## config.mk

```make
export PLATFORM = ihp-sg13g2
export DESIGN_NAME = uart_cmd_encoder
export DESIGN_NICKNAME = d
export VERILOG_FILES = /design/src/rtl/uart_cmd_encoder.sv
export SDC_FILE = /design/constraint.sdc
export NUM_CORES = 1
export LEC_CHECK = 0
export BUFFER_PORTS_ARGS = -buffer_cell sg13g2_buf_2
export CAP_MARGIN = 10
export CORE_ASPECT_RATIO = 0.8
export CORE_MARGIN = 30
export CORE_UTILIZATION = 59
export DETAILED_ROUTE_END_ITERATION = 7
export PLACE_DENSITY = 0.92
export SLEW_MARGIN = 20
export SYNTH_ARGS = -nofsm -noshare
export SYNTH_HDL_FRONTEND = slang
export SYNTH_SLANG_ARGS = --single-unit
```

## constraint.sdc

```tcl
create_clock -name clk -period 2.3 [get_ports clk]
set_input_delay 0.345 -clock clk [delete_from_list [all_inputs] [get_ports clk]]
set_output_delay 0.345 -clock clk [all_outputs]
set_load 0.005 [all_outputs]
```

## src/rtl/uart_cmd_encoder.sv

```systemverilog
// Serialises one ALU command into the six-byte frame 0x08,A,0x10,B,0x20,op
// and paces it through a UART transmitter, one byte per i_txDone handshake.
module uart_cmd_encoder #(
    parameter int NB_DATA    = 8,
    parameter int NB_OP      = 6,
    parameter int GAP_CYCLES = 2
) (
    input  logic               clk,
    input  logic               i_rst,
    input  logic               i_valid,
    output logic               o_ready,
    input  logic [NB_DATA-1:0] i_datoA,
    input  logic [NB_DATA-1:0] i_datoB,
    input  logic [NB_OP-1:0]   i_operation,
    output logic               o_tx_start,
    output logic [NB_DATA-1:0] o_data,
    input  logic               i_txDone,
    output logic               o_busy,
    output logic               o_done
);

    typedef enum logic [1:0] {IDLE, SEND, WAIT, GAP} state_t;

    localparam int GW = $clog2(GAP_CYCLES + 2);
    localparam logic [GW-1:0] GAP_LAST = GW'((GAP_CYCLES > 0) ? GAP_CYCLES - 1 : 0);
    localparam logic [NB_DATA-1:0] TAG_A  = NB_DATA'(6'b001000);
    localparam logic [NB_DATA-1:0] TAG_B  = NB_DATA'(6'b010000);
    localparam logic [NB_DATA-1:0] TAG_OP = NB_DATA'(6'b100000);

    state_t             state_q, state_d;
    logic [2:0]         idx_q, idx_d;
    logic [GW-1:0]      gap_q, gap_d;
    logic [NB_DATA-1:0] a_q, a_d, b_q, b_d, data_q, data_d;
    logic [NB_OP-1:0]   op_q, op_d;
    logic               start_q, start_d, ready_q, ready_d;
    logic               busy_q, busy_d, done_q, done_d;

    function automatic logic [NB_DATA-1:0] frame_byte(
        input logic [2:0]         idx,
        input logic [NB_DATA-1:0] a,
        input logic [NB_DATA-1:0] b,
        input logic [NB_OP-1:0]   op
    );
        case (idx)
            3'd0:    frame_byte = TAG_A;
            3'd1:    frame_byte = a;
            3'd2:    frame_byte = TAG_B;
            3'd3:    frame_byte = b;
            3'd4:    frame_byte = TAG_OP;
            default: frame_byte = NB_DATA'(op);
        endcase
    endfunction

    always_comb begin
        state_d = state_q;
        idx_d   = idx_q;
        gap_d   = gap_q;
        a_d     = a_q;
        b_d     = b_q;
        op_d    = op_q;
        data_d  = data_q;
        done_d  = 1'b0;
        case (state_q)
            IDLE: begin
                if (i_valid) begin
                    a_d     = i_datoA;
                    b_d     = i_datoB;
                    op_d    = i_operation;
                    idx_d   = 3'd0;
                    data_d  = TAG_A;
                    state_d = SEND;
                end
            end
            SEND: state_d = WAIT;
            WAIT: begin
                if (i_txDone) begin
                    if (idx_q == 3'd5) begin
                        idx_d   = 3'd0;
                        done_d  = 1'b1;
                        state_d = IDLE;
                    end else begin
                        idx_d = idx_q + 3'd1;
                        if (GAP_CYCLES == 0) begin
                            data_d  = frame_byte(idx_q + 3'd1, a_q, b_q, op_q);
                            state_d = SEND;
                        end else begin
                            gap_d   = '0;
                            state_d = GAP;
                        end
                    end
                end
            end
            GAP: begin
                // Next byte is loaded as SEND is entered, so o_data stays put across the gap
                if (gap_q == GAP_LAST) begin
                    gap_d   = '0;
                    data_d  = frame_byte(idx_q, a_q, b_q, op_q);
                    state_d = SEND;
                end else begin
                    gap_d = gap_q + 1'b1;
                end
            end
            default: state_d = IDLE;
        endcase
        start_d = (state_d == SEND);
        busy_d  = (state_d != IDLE);
        ready_d = (state_d == IDLE);
    end

    always_ff @(posedge clk or posedge i_rst) begin
        if (i_rst) begin
            state_q <= IDLE;
            idx_q   <= '0;
            gap_q   <= '0;
            a_q     <= '0;
            b_q     <= '0;
            op_q    <= '0;
            data_q  <= '0;
            start_q <= 1'b0;
            ready_q <= 1'b1;
            busy_q  <= 1'b0;
            done_q  <= 1'b0;
        end else begin
            state_q <= state_d;
            idx_q   <= idx_d;
            gap_q   <= gap_d;
            a_q     <= a_d;
            b_q     <= b_d;
            op_q    <= op_d;
            data_q  <= data_d;
            start_q <= start_d;
            ready_q <= ready_d;
            busy_q  <= busy_d;
            done_q  <= done_d;
        end
    end

    assign o_ready    = ready_q;
    assign o_tx_start = start_q;
    assign o_data     = data_q;
    assign o_busy     = busy_q;
    assign o_done     = done_q;

endmodule

```

==> impl_results.md, run 1 <==
- Ys Warns: 1
- Total Wirelength: a little under 6000 um
- Crit Path Class: register to register
- Fin crit share: 0.522
- Vias in the first global route: 1360
- Die ar.: approximately 18000 um2
- Final setup viols: 0
- Worst-margin pin slew: 0.283 ns
- Longest Clk Path Bufs: 2
- Setup Buffers After CTS: 0
- CTS clk-pin slew, worst paths: 0.04 ns
- Hold Crit Class: register to register
- Synthesized net count: between 150 and 200
- Initial antenna violation count: 0
- Fmax: 834 MHz
- Clock root cell: buf_4
- Tot GR Track Use: 0.0439
- Synth top area cells: dfrbpq_1 60%, mux2_1 14%, o21ai_1 3.0%, nand3b_1 2.3%, a21oi_1 1.9%
- Initial Util: 0.621
- Count of cell types in the netlist: 25
- Hpwl dp: 4710 um
- Ant diodes: 0
- Placed cells: 191
- Gpl congestion: 0.510
- Smallest hold slack: roughly 0.29 ns
- Worst slew margin: 0.887
- Post-synth top flop: dfrbpq_1
- Post-Syn Area per Cell: around 22 um2
- Core area: around 5400 um2
- Final Net Count: 228
- Vias: roughly 1200
- DR vias/cell: approximately 6.0
- Largest area contributor in the netlist: dfrbpq_1
- DRT Metal2 WL: just over 3000 um
- Cells after synthesis: approximately 150
- Largest net degree at the start of global routing: 9
- Number of gates resized after cts: 0
- Leakage power: ~130 nW
- Final Util: 0.708
- Final Non-Filler Cells: 207
- CTS Sinks: just over 40
- Critical path's largest stage delay: between 0.2 and 0.3 ns
- Final hold vios: 0
- Clk_skew: 0.00252 ns
- Hold buffers post-CTS: 0
- # fillers: about 230
- CP cell instances: nand2b_2, nor2_2, buf_1, mux2_1
- Status: completed
- Final instance area: approximately 3800 um2
- CTS Buf Count: 9
- RSZ-0062 raised after global routing: false
- Pwr dens: 638 nW/um2
- Worst Setup End Kind: register
- Arr. time, crit path: 1.30 ns
- IO Count: 38
- DRT Pass-1 Iters: 4
- Pins over their fanout limit: 0
- Crit path max fanout: 8
- DRC Markers: 0
- Startpoint Class: register
- Detailed Route Iter0 Violations: 45
- CTS H-tree depth: 3
- Family with the most delay on the worst path: simple AND/OR/NAND/NOR gates
- Setup TNS: 0 ns
- Avg WL per Cell: roughly 28 um
- Area Growth Syn to Fin: 14.1%
- Later-pin clock latency in the skew report: about 0.22 ns
- Most common cell in the netlist: dfrbpq_1
- Grt total ovfl: 0
- Mapped cell area: about 3300 um2
- CP Data Required Time: between 2 and 2.5 ns
- Synth Register Bits: between 40 and 50
- Die Span X: 144 um
- Antenna viol nets, final: 0
- Max Cap Viol: 0
- Share of cells above drive strength 1: 0.256
- FP Rows: 17
- # port buffers: 37
- CTS tree: done
- WL Metal3: roughly 2600 um
- Register area: around 2000 um2
- Metal4 wire len: 140 um
- First-pass GRT wire length: between 8000 and 9000 um
- Top cell type's share of synthesized area: 0.603
- Die Height: between 100 and 150 um
- Multi-input logic area: 1150 um2
- Maximum vdd ir drop: 5.32 mV
- Commonest cells post-synth: 41 x dfrbpq_1, 26 x mux2_1, 11 x o21ai_1
- Crit path time final: 1.20 ns
- Buffers and inverters on the worst path: 1
- Slowest cell on crit path: buf_1
- Register area share after synthesis: 0.603
- Area of placed instances: between 3000 and 4000 um2
- Max-slew violations: 0
- Tapcell count: 0
-- stage by stage --
stage / power (mW) / worst slack (ns)
floorplan: 1.99 / 1.03
global placement: 2.09 / 1.06
detailed placement: 2.13 / 1.01
CTS: 2.44 / 1.10
global route: 2.53 / 1.01
finish: 2.43 / 1.10
-- state kept, by name, indices dropped and copies added, names as in the netlist --
name        cells
a_q             8
b_q             8
gap_q           2
idx_q           3
o_busy          1
o_data          8
o_done          1
o_ready         1
o_tx_start      1
op_q            6
state_q         2
-- layout by cell type (no fill, tap or decap), drive strengths merged --
master,n
nand3b,6
a21oi,7
nor2,3
nand2,2
o21ai,11
nor2b,4
a21o,4
nand2b,5
nor3,3
and2,7
buf,59
nand3,5
inv,15
mux2,28
or2,2
dfrbpq,41
a22oi,5
-- worst paths after layout --
check,to,cells past startpoint,from,slack [ns]
worst max-delay path,b_q[5],4,state_q[1],1.10
worst min-delay path,gap_q[1],2,gap_q[1],0.29
worst max register to register,b_q[5],4,state_q[1],1.10
worst min register to register,gap_q[1],2,gap_q[1],0.29
max in group asynchronous,idx_q[0],4,i_rst,1.39
min in group asynchronous,a_q[3],2,i_rst,0.40
-- worst register-to-register path: cells and delay by family (launching register included) --
family	cells	stage delay [ns]
buffers and inverters	1	0.25
AND/OR/NAND/NOR	2	0.38
flip-flops	1	0.24
multiplexers	1	0.21
-- area by class of cell --
cell class / count / area share
Clock inverter: 7 / 0.0100
Inverter: 8 / 0.0115
Clock buffer: 9 / 0.0344
Multi-Input combinational cell: 92 / 0.302
Timing Repair Buffer: 50 / 0.113
Sequential cell: 41 / 0.529
-- layer usage --
layer | share of wire | vias up | GRT usage
Metal5 | 0 | - | 0
Metal4 | 0.024 | 0 | 0.00125
Metal3 | 0.45 | 17 | 0.0745
Metal2 | 0.52 | 553 | 0.104
Metal1 | - | 664 | -
-- logic make-up (layout without fill, tap and decap cells) --
group           Yosys count  after routing  share of synthesized area
flops                    41             41                      0.603
simple gates             37             37                      0.111
mux                      28             28                      0.154
compound gates           27             27                     0.0806
buf+inv                  16             74                     0.0523
-- where the power goes --
part,total (mW),internal (mW),switching (mW)
Combinational,0.612,0.348,0.263
Sequential,1.51,1.38,0.125
Clock,0.307,0.153,0.154
Total,2.43,1.88,0.543
Note: power is estimated with default switching activity, not from simulation.
==> run 2, diff against run 1 <==
--- a/config.mk
+++ b/config.mk
@@ -5,13 +5,14 @@
 export SDC_FILE = /design/constraint.sdc
 export NUM_CORES = 1
 export LEC_CHECK = 0
+export ABC_AREA = 1
 export BUFFER_PORTS_ARGS = -buffer_cell sg13g2_buf_2
 export CAP_MARGIN = 10
 export CORE_ASPECT_RATIO = 0.8
 export CORE_MARGIN = 30
-export CORE_UTILIZATION = 59
+export CORE_UTILIZATION = 49
 export DETAILED_ROUTE_END_ITERATION = 7
-export PLACE_DENSITY = 0.92
+export PLACE_DENSITY = 0.81
 export SLEW_MARGIN = 20
 export SYNTH_ARGS = -nofsm -noshare
 export SYNTH_HDL_FRONTEND = slang
==> constraint.sdc (replaced) <==
create_clock -name clk -period 1 [get_ports clk]
set_input_delay 0.15 -clock clk [delete_from_list [all_inputs] [get_ports clk]]
set_output_delay 0.15 -clock clk [all_outputs]
set_load 0.005 [all_outputs]
==> run 2 against run 1 <==
Effect of this change:
- clock power grew 130%
- final cell count increased by 14%
- global-route usage is 0.54 points lower
- non-clock buffer count increased by 1
- worst hold slack lost 0.17 ns
- sequential cell count unchanged
- critical path depth up 2
- synthesized cell count increased by 15%
==> impl_results.md, run 2 <==
- RSZ-0062 raised after global routing: false (unchanged)
- CTS H-tree depth: 3 (unchanged)
- Status: completed (unchanged)
- Clk pwr share: 0.127 (about the same)
- Metal4 wire len: 62 um (was 140 um)
- Tot GR Track Use: 0.0386 (was 0.0439)
- Initial antenna violation count: 0 (unchanged)
- Crit path time final: 0.944 ns (was 1.20 ns)
- Largest net degree at the start of global routing: 9 (unchanged)
- Gpl congestion: 0.499 (was 0.510)
- Crit-path most repeated cell: buf_4
- Total Wirelength: 5720 um (was 5810 um)
- Arr. time, crit path: 1.05 ns (was 1.30 ns)
- Initial Util: 0.510 (was 0.621)
- Worst-margin pin slew: 0.213 ns (was 0.283 ns)
- Crit path max fanout: 7 (was 8)
- Clk_skew: 0.00535 ns (was 0.00252 ns)
- Hold Crit Class: input port to register (was register to register)
- Most common cell in the netlist: nand2_1 (was dfrbpq_1)
- Fin crit share: 0.944 (was 0.522)
- Ant diodes: 0 (unchanged)
- DRT Metal2 WL: 2990 um (was 3040 um)
- # port buffers: 37 (unchanged)
- Synth top area cells: dfrbpq_1 59%, mux2_1 11%, nand2_1 10%, buf_16 2.7%, nand3_1 2.1% (was dfrbpq_1 60%, mux2_1 14%, o21ai_1 3.0%, nand3b_1 2.3%, a21oi_1 1.9%)
- Die Span X: 153 um (was 144 um)
- Clock root cell: buf_4 (unchanged)
- Final instance area: 3950 um2 (was 3800 um2)
- Die ar.: 20600 um2 (was 18300 um2)
- Avg WL per Cell: 24.2 um (was 28.1 um)
- Pwr dens: 1430 nW/um2 (was 638 nW/um2)
- Synth Register Bits: 41 (unchanged)
- Area of placed instances: 3730 um2 (was 3630 um2)
- Final setup viols: 0 (unchanged)
- Final hold vios: 0 (unchanged)
- Slowest cell on crit path: dfrbpq_2 (was buf_1)
- Hold buffers post-CTS: 0 (unchanged)
- Count of cell types in the netlist: 19 (was 25)
- DRC Markers: 0 (unchanged)
- Int Pwr: 4.35 mW (was 1.88 mW)
- Maximum vdd ir drop: 14.4 mV (was 5.32 mV)
- Flop pwr share: 0.625 (was 0.621)
- CP cell instances: inv_4, nand3_1, buf_4, buf_4, buf_4, mux2_1 (was nand2b_2, nor2_2, buf_1, mux2_1)
- CTS clk-pin slew, worst paths: 0.05 ns (was 0.04 ns)
- Worst Setup End Kind: register (unchanged)
- Crit Path Class: register to register (unchanged)
- Max Cap Viol: 0 (unchanged)
- Switching pwr: 1.29 mW (was 0.543 mW)
- Switching share of power: 0.229 (was 0.224)
- Register area share after synthesis: 0.592 (was 0.603)
- CP Data Required Time: 1.10 ns (was 2.40 ns)
- FP Rows: 19 (was 17)
- Tapcell count: 0 (unchanged)
- DR vias/cell: 5.38 (was 5.96)
- Commonest cells post-synth: 48 x nand2_1, 41 x dfrbpq_1, 20 x mux2_1 (was 41 x dfrbpq_1, 26 x mux2_1, 11 x o21ai_1)
- Ys Warns: 1 (unchanged)
- Hpwl dp: 4600 um (was 4710 um)
- Commonest cells after routing, fill and taps aside: 48 x nand2_1, 39 x dfrbpq_1, 37 x buf_2 (was 41 x dfrbpq_1, 37 x buf_2, 26 x mux2_1)
- Leakage power: 192 nW (was 126 nW)
- Longest Clk Path Bufs: 2 (unchanged)
- Top cell type's share of synthesized area: 0.592 (was 0.603)
- Area Growth Syn to Fin: 16.4% (was 14.1%)
- Startpoint Class: register (unchanged)
- Grt total ovfl: 0 (unchanged)
- CTS tree: done (unchanged)
- First-pass GRT wire length: 8550 um (was 8730 um)
- Pins over their fanout limit: 0 (unchanged)
- Die Height: 134 um (was 127 um)
- Post-synth top flop: dfrbpq_1 (unchanged)
- Smallest hold slack: 0.115 ns (was 0.285 ns)
- Post-Syn Area per Cell: 19.7 um2 (was 22.4 um2)
- Core area: 6650 um2 (was 5370 um2)
- Share of cells above drive strength 1: 0.305 (was 0.256)
- Vias in the first global route: 1406 (was 1360)
- Fmax: 1060 MHz (was 834 MHz)
- Logic pwr share: 0.249 (was 0.252)
- Final Net Count: 257 (was 228)
- IO Count: 38 (unchanged)
- Synthesized net count: 198 (was 175)
- WL Metal3: 2670 um (was 2630 um)
- Later-pin clock latency in the skew report: 0.22 ns (about the same)
- Largest area contributor in the netlist: dfrbpq_1 (unchanged)
- CTS Sinks: 41 (unchanged)
- Antenna viol nets, final: 0 (unchanged)
- Worst slew margin: 0.915 (was 0.887)
- Max-slew violations: 0 (unchanged)
- CTS Buf Count: 9 (unchanged)
- Cells after synthesis: 172 (was 149)
- Mapped cell area: 3390 um2 (was 3330 um2)
- Critical path's largest stage delay: 0.21 ns (was 0.25 ns)
- Detailed Route Iter0 Violations: 48 (was 45)
- Vias: 1269 (was 1234)
- Commonest non-fill, non-tap cell in the layout: nand2_1 (was dfrbpq_1)
- DRT Pass-1 Iters: 4 (unchanged)
==> run 2: cell families (layout without fill, tap and decap cells) <==
logic type,Yosys count,after routing,share of synthesized area
buffers and inverters,19,83,0.0690
AND/OR/NAND/NOR,78,78,0.188
flip-flops,41,41,0.592
multiplexers,22,22,0.119
AO/OA/AOI/OAI,12,12,0.0321
==> run 2: timing repair <==
action,in CTS,in global routing
resized for setup,2,3
setup buffers,0,1
endpoints found under the setup margin,2,10
gates cloned,0,0
pin swaps,0,1
==> run 2: area by class of cell <==
type / instances / area, um2
sequential: 41 / 2010
timing repair buffer: 51 / 492
inverter: 16 / 122
clock buffer: 9 / 131
multi-input combinational: 112 / 1150
clock inverter: 7 / 38.1
fill: 353 / 2710
==> run 2: power by group through the flow <==
| stage | sequential (mW) | combinational, mW | clock [mW] |
|---|---|---|---|
| after floorplan | 3.47 | 1.03 | 0 |
| after global placement | 3.54 | 1.31 | 0 |
| after detailed placement | 3.55 | 1.34 | 0 |
| after CTS | 3.53 | 1.36 | 0.731 |
| after global routing | 3.58 | 1.56 | 0.795 |
| final | 3.52 | 1.40 | 0.714 |
==> run 2: metal layers <==
| layer | global-route usage | part of all wire | vias to the layer above |
|---|---|---|---|
| Metal4 | 0 | 0.011 | 0 |
| Metal1 | - | - | 709 |
| Metal3 | 0.0653 | 0.47 | 13 |
| Metal2 | 0.0922 | 0.52 | 547 |
| Metal5 | 0 | 0 | - |
==> run 2: worst paths after layout <==
kind | start | endpoint | slack (ns) | depth (start not counted)
setup / recovery | state_q[1] | op_q[3] | 0.06 | 6
hold / removal | i_txDone | o_done | 0.11 | 3
setup reg to reg | state_q[1] | op_q[3] | 0.06 | 6
hold reg to reg | gap_q[1] | gap_q[1] | 0.27 | 2
max in group asynchronous | i_rst | o_data[2] | 0.54 | 3
min in group asynchronous | i_rst | o_tx_start | 0.18 | 2
==> run 2: worst max-delay path, delay by kind of cell, from the launching register on <==
kind,cells,cell delay (ns)
AND/OR/NAND/NOR,1,0.05
multiplexers,1,0.16
buffers and inverters,4,0.40
flip-flops,1,0.21
==> run 2: through the flow <==
step	setup WS [ns]	utilization	std cells	TNS, ns	total power [mW]
2_1_floorplan	0.244	-	172	0	4.49
3_3_place_gp	0.0452	0.561	219	0	4.85
3_5_place_dp	-0.00568	0.561	219	-0.00568	4.89
4_1_cts	0.0297	0.589	235	0	5.62
5_1_grt	0.00698	0.593	236	0	5.93
6_report	0.0555	0.593	236	0	5.64
==> run 3, diff against run 2 <==
--- a/config.mk
+++ b/config.mk
@@ -12,7 +12,7 @@
 export CORE_MARGIN = 30
 export CORE_UTILIZATION = 49
 export DETAILED_ROUTE_END_ITERATION = 7
-export PLACE_DENSITY = 0.81
+export PLACE_DENSITY = 0.76
 export SLEW_MARGIN = 20
 export SYNTH_ARGS = -nofsm -noshare
 export SYNTH_HDL_FRONTEND = slang
==> run 3 against run 2 <==
Effect of this change:
- non-clock buffer count is 2 lower
- highest routed layer is now Metal5
- sequential share of layout area is 0.69 points higher
- global-route usage is 0.11 points higher
- core utilization is 0.90 points lower
- clock power hardly changed
==> impl_results.md, run 3 (same netlist as run 2, synthesis figures left out) <==
- Initial antenna violation count: 0 (unchanged)
- Final Non-Filler Cells: 234 (was 236)
- Die Height: 134 um (unchanged)
- Fmax: 1090 MHz (was 1060 MHz)
- DR vias/cell: 5.44 (was 5.38)
- R2r startpoint: idx_q[0] (was state_q[1])
- Antenna viol nets, final: 0 (unchanged)
- Flop pwr share: 0.634 (was 0.625)
- Maximum vdd ir drop: 22.3 mV (was 14.4 mV)
- Share of cells above drive strength 1: 0.295 (was 0.305)
- Crit path max fanout: 8 (was 7)
- Tapcell count: 0 (unchanged)
- Final setup viols: 0 (unchanged)
- Clk_skew: 0.00306 ns (was 0.00535 ns)
- Hold buffers post-CTS: 0 (unchanged)
- Final hold vios: 0 (unchanged)
- Clk pwr share: 0.128 (was 0.127)
- Startpoint Class: register (unchanged)
- Total Wirelength: 5810 um (was 5720 um)
- Placed cells: 217 (was 219)
- Core area: 6650 um2 (unchanged)
- CTS clk-pin slew, worst paths: 0.04 ns (was 0.05 ns)
- Longest Clk Path Bufs: 2 (unchanged)
- Arr. time, crit path: 1.02 ns (was 1.05 ns)
- Crit Path Class: register to register (unchanged)
- Hold wc startpoint: i_txDone (unchanged)
- Hold Crit Class: input port to register (unchanged)
- Overall Power: 5.55 mW (was 5.64 mW)
- Grt total ovfl: 0 (unchanged)
- Die Span X: 153 um (unchanged)
- Gpl congestion: 0.503 (was 0.499)
- Detailed Route Iter0 Violations: 40 (was 48)
- Die ar.: 20600 um2 (unchanged)
- Worst Slack Setup Final: 0.0830 ns (was 0.0555 ns)
- Area Growth Syn to Fin: 14.6% (was 16.4%)
- DRC Markers: 0 (unchanged)
- Hpwl dp: 4630 um (was 4600 um)
- Max Cap Viol: 0 (unchanged)
- IO Count: 38 (unchanged)
- Clock root cell: buf_4 (unchanged)
- CTS tree: done (unchanged)
- Initial Util: 0.510 (unchanged)
- DRT Pass-1 Iters: 4 (unchanged)
- Final Net Count: 255 (was 257)
- Vias in the first global route: 1388 (was 1406)
- Crit path time final: 0.917 ns (was 0.944 ns)
- Switching pwr: 1.28 mW (was 1.29 mW)
- Avg WL per Cell: 24.8 um (was 24.2 um)
- Pins over their fanout limit: 0 (unchanged)
- Ant diodes: 0 (unchanged)
- Vias: 1273 (was 1269)
- Leakage power: 193 nW (was 192 nW)
- RR Endpoint: o_data[6] (was op_q[3])
- Setup TNS: 0 ns (unchanged)
- CTS Sinks: 41 (unchanged)
- R2R Setup Slk: 0.08 ns (was 0.06 ns)
- Worst hold stages: 3 (unchanged)
- Fin crit share: 0.917 (was 0.944)
- Hold EP: o_done (unchanged)
- CP Data Required Time: 1.11 ns (was 1.10 ns)
- Commonest cells after routing, fill and taps aside: 48 x nand2_1, 41 x dfrbpq_1, 40 x buf_2 (was 48 x nand2_1, 39 x dfrbpq_1, 37 x buf_2)
- CTS H-tree depth: 3 (unchanged)
- # port buffers: 37 (unchanged)
- Later-pin clock latency in the skew report: 0.22 ns (about the same)
- Largest net degree at the start of global routing: 9 (unchanged)
- Commonest non-fill, non-tap cell in the layout: nand2_1 (unchanged)
- Worst Setup End Kind: register (unchanged)
- FP Rows: 19 (unchanged)
- RSZ-0062 raised after global routing: false (unchanged)
- Tot GR Track Use: 0.0397 (was 0.0386)
- Worst slew margin: 0.894 (was 0.915)
- R2R depth: 5 (was 6)
- First-pass GRT wire length: 8800 um (was 8550 um)
- Status: completed (unchanged)
- Worst-margin pin slew: 0.266 ns (was 0.213 ns)
- Switching share of power: 0.231 (was 0.229)
- CTS Buf Count: 9 (unchanged)
- Logic pwr share: 0.237 (was 0.249)
- Int Pwr: 4.26 mW (was 4.35 mW)
- Max-slew violations: 0 (unchanged)
- Setup WS pre-CTS: 0.0278 ns (was -0.00568 ns)
- Pwr dens: 1430 nW/um2 (about the same)
## run 3: area by class of cell
type / count / area [um2]
fillers: 364 / 2770
multi-input cells: 112 / 1150
clock inverters: 7 / 38.1
repair buffers: 49 / 435
clock buffers: 9 / 131
flip-flops and latches: 41 / 2010
inverters: 16 / 122
## run 3: power by group through the flow
stage,Sequential [mW],Combinational (mW),Clock [mW]
finish,3.52,1.32,0.712
global route,3.58,1.47,0.786
CTS,3.53,1.32,0.729
detailed placement,3.55,1.32,0
global placement,3.55,1.29,0
floorplan,3.47,1.03,0
## run 3: repair_timing
item	CTS	global route
setup buffers	0	1
endpoints found under the setup margin	0	11
gates resized for setup	0	2
## run 3: layer usage
layer | wire [um] | GRT usage | up-vias
Metal4 | 40 | 0 | 2
Metal2 | 3000 | 0.0933 | 556
Metal3 | 2760 | 0.0683 | 10
Metal1 | - | - | 705
Metal5 | 4 | 0 | -
## run 3: through the flow
stage | cell area (um2) | hold slack [ns] | util
4_1_cts | 3880 | 0.102 | 0.582
2_1_floorplan | 3390 | 0.246 | -
3_5_place_dp | 3710 | 0.267 | 0.557
3_3_place_gp | 3710 | 0.256 | 0.557
6_report | 3890 | 0.112 | 0.584
5_1_grt | 3890 | 0.0949 | 0.584
## run 3: how the worst max path moves through the flow
stage	from	slack, ns	endpoint	cells past startpoint
floorplan	state_q[1]	0.24	idx_q[1]	7
global placement	state_q[0]	0.06	a_q[0]	5
detailed placement	state_q[0]	0.03	a_q[7]	5
CTS	state_q[0]	0.002	op_q[3]	5
global route	idx_q[1]	0.007	o_data[3]	6
finish	idx_q[0]	0.08	o_data[6]	5
## run 3: critical path, stage by stage (launching register included)
cell and delay, ns:
dfrbpq_1 0.25, inv_4 0.05, nor3_2 0.22, nand2_1 0.10, a21oi_1 0.10, nand2b_1 0.08
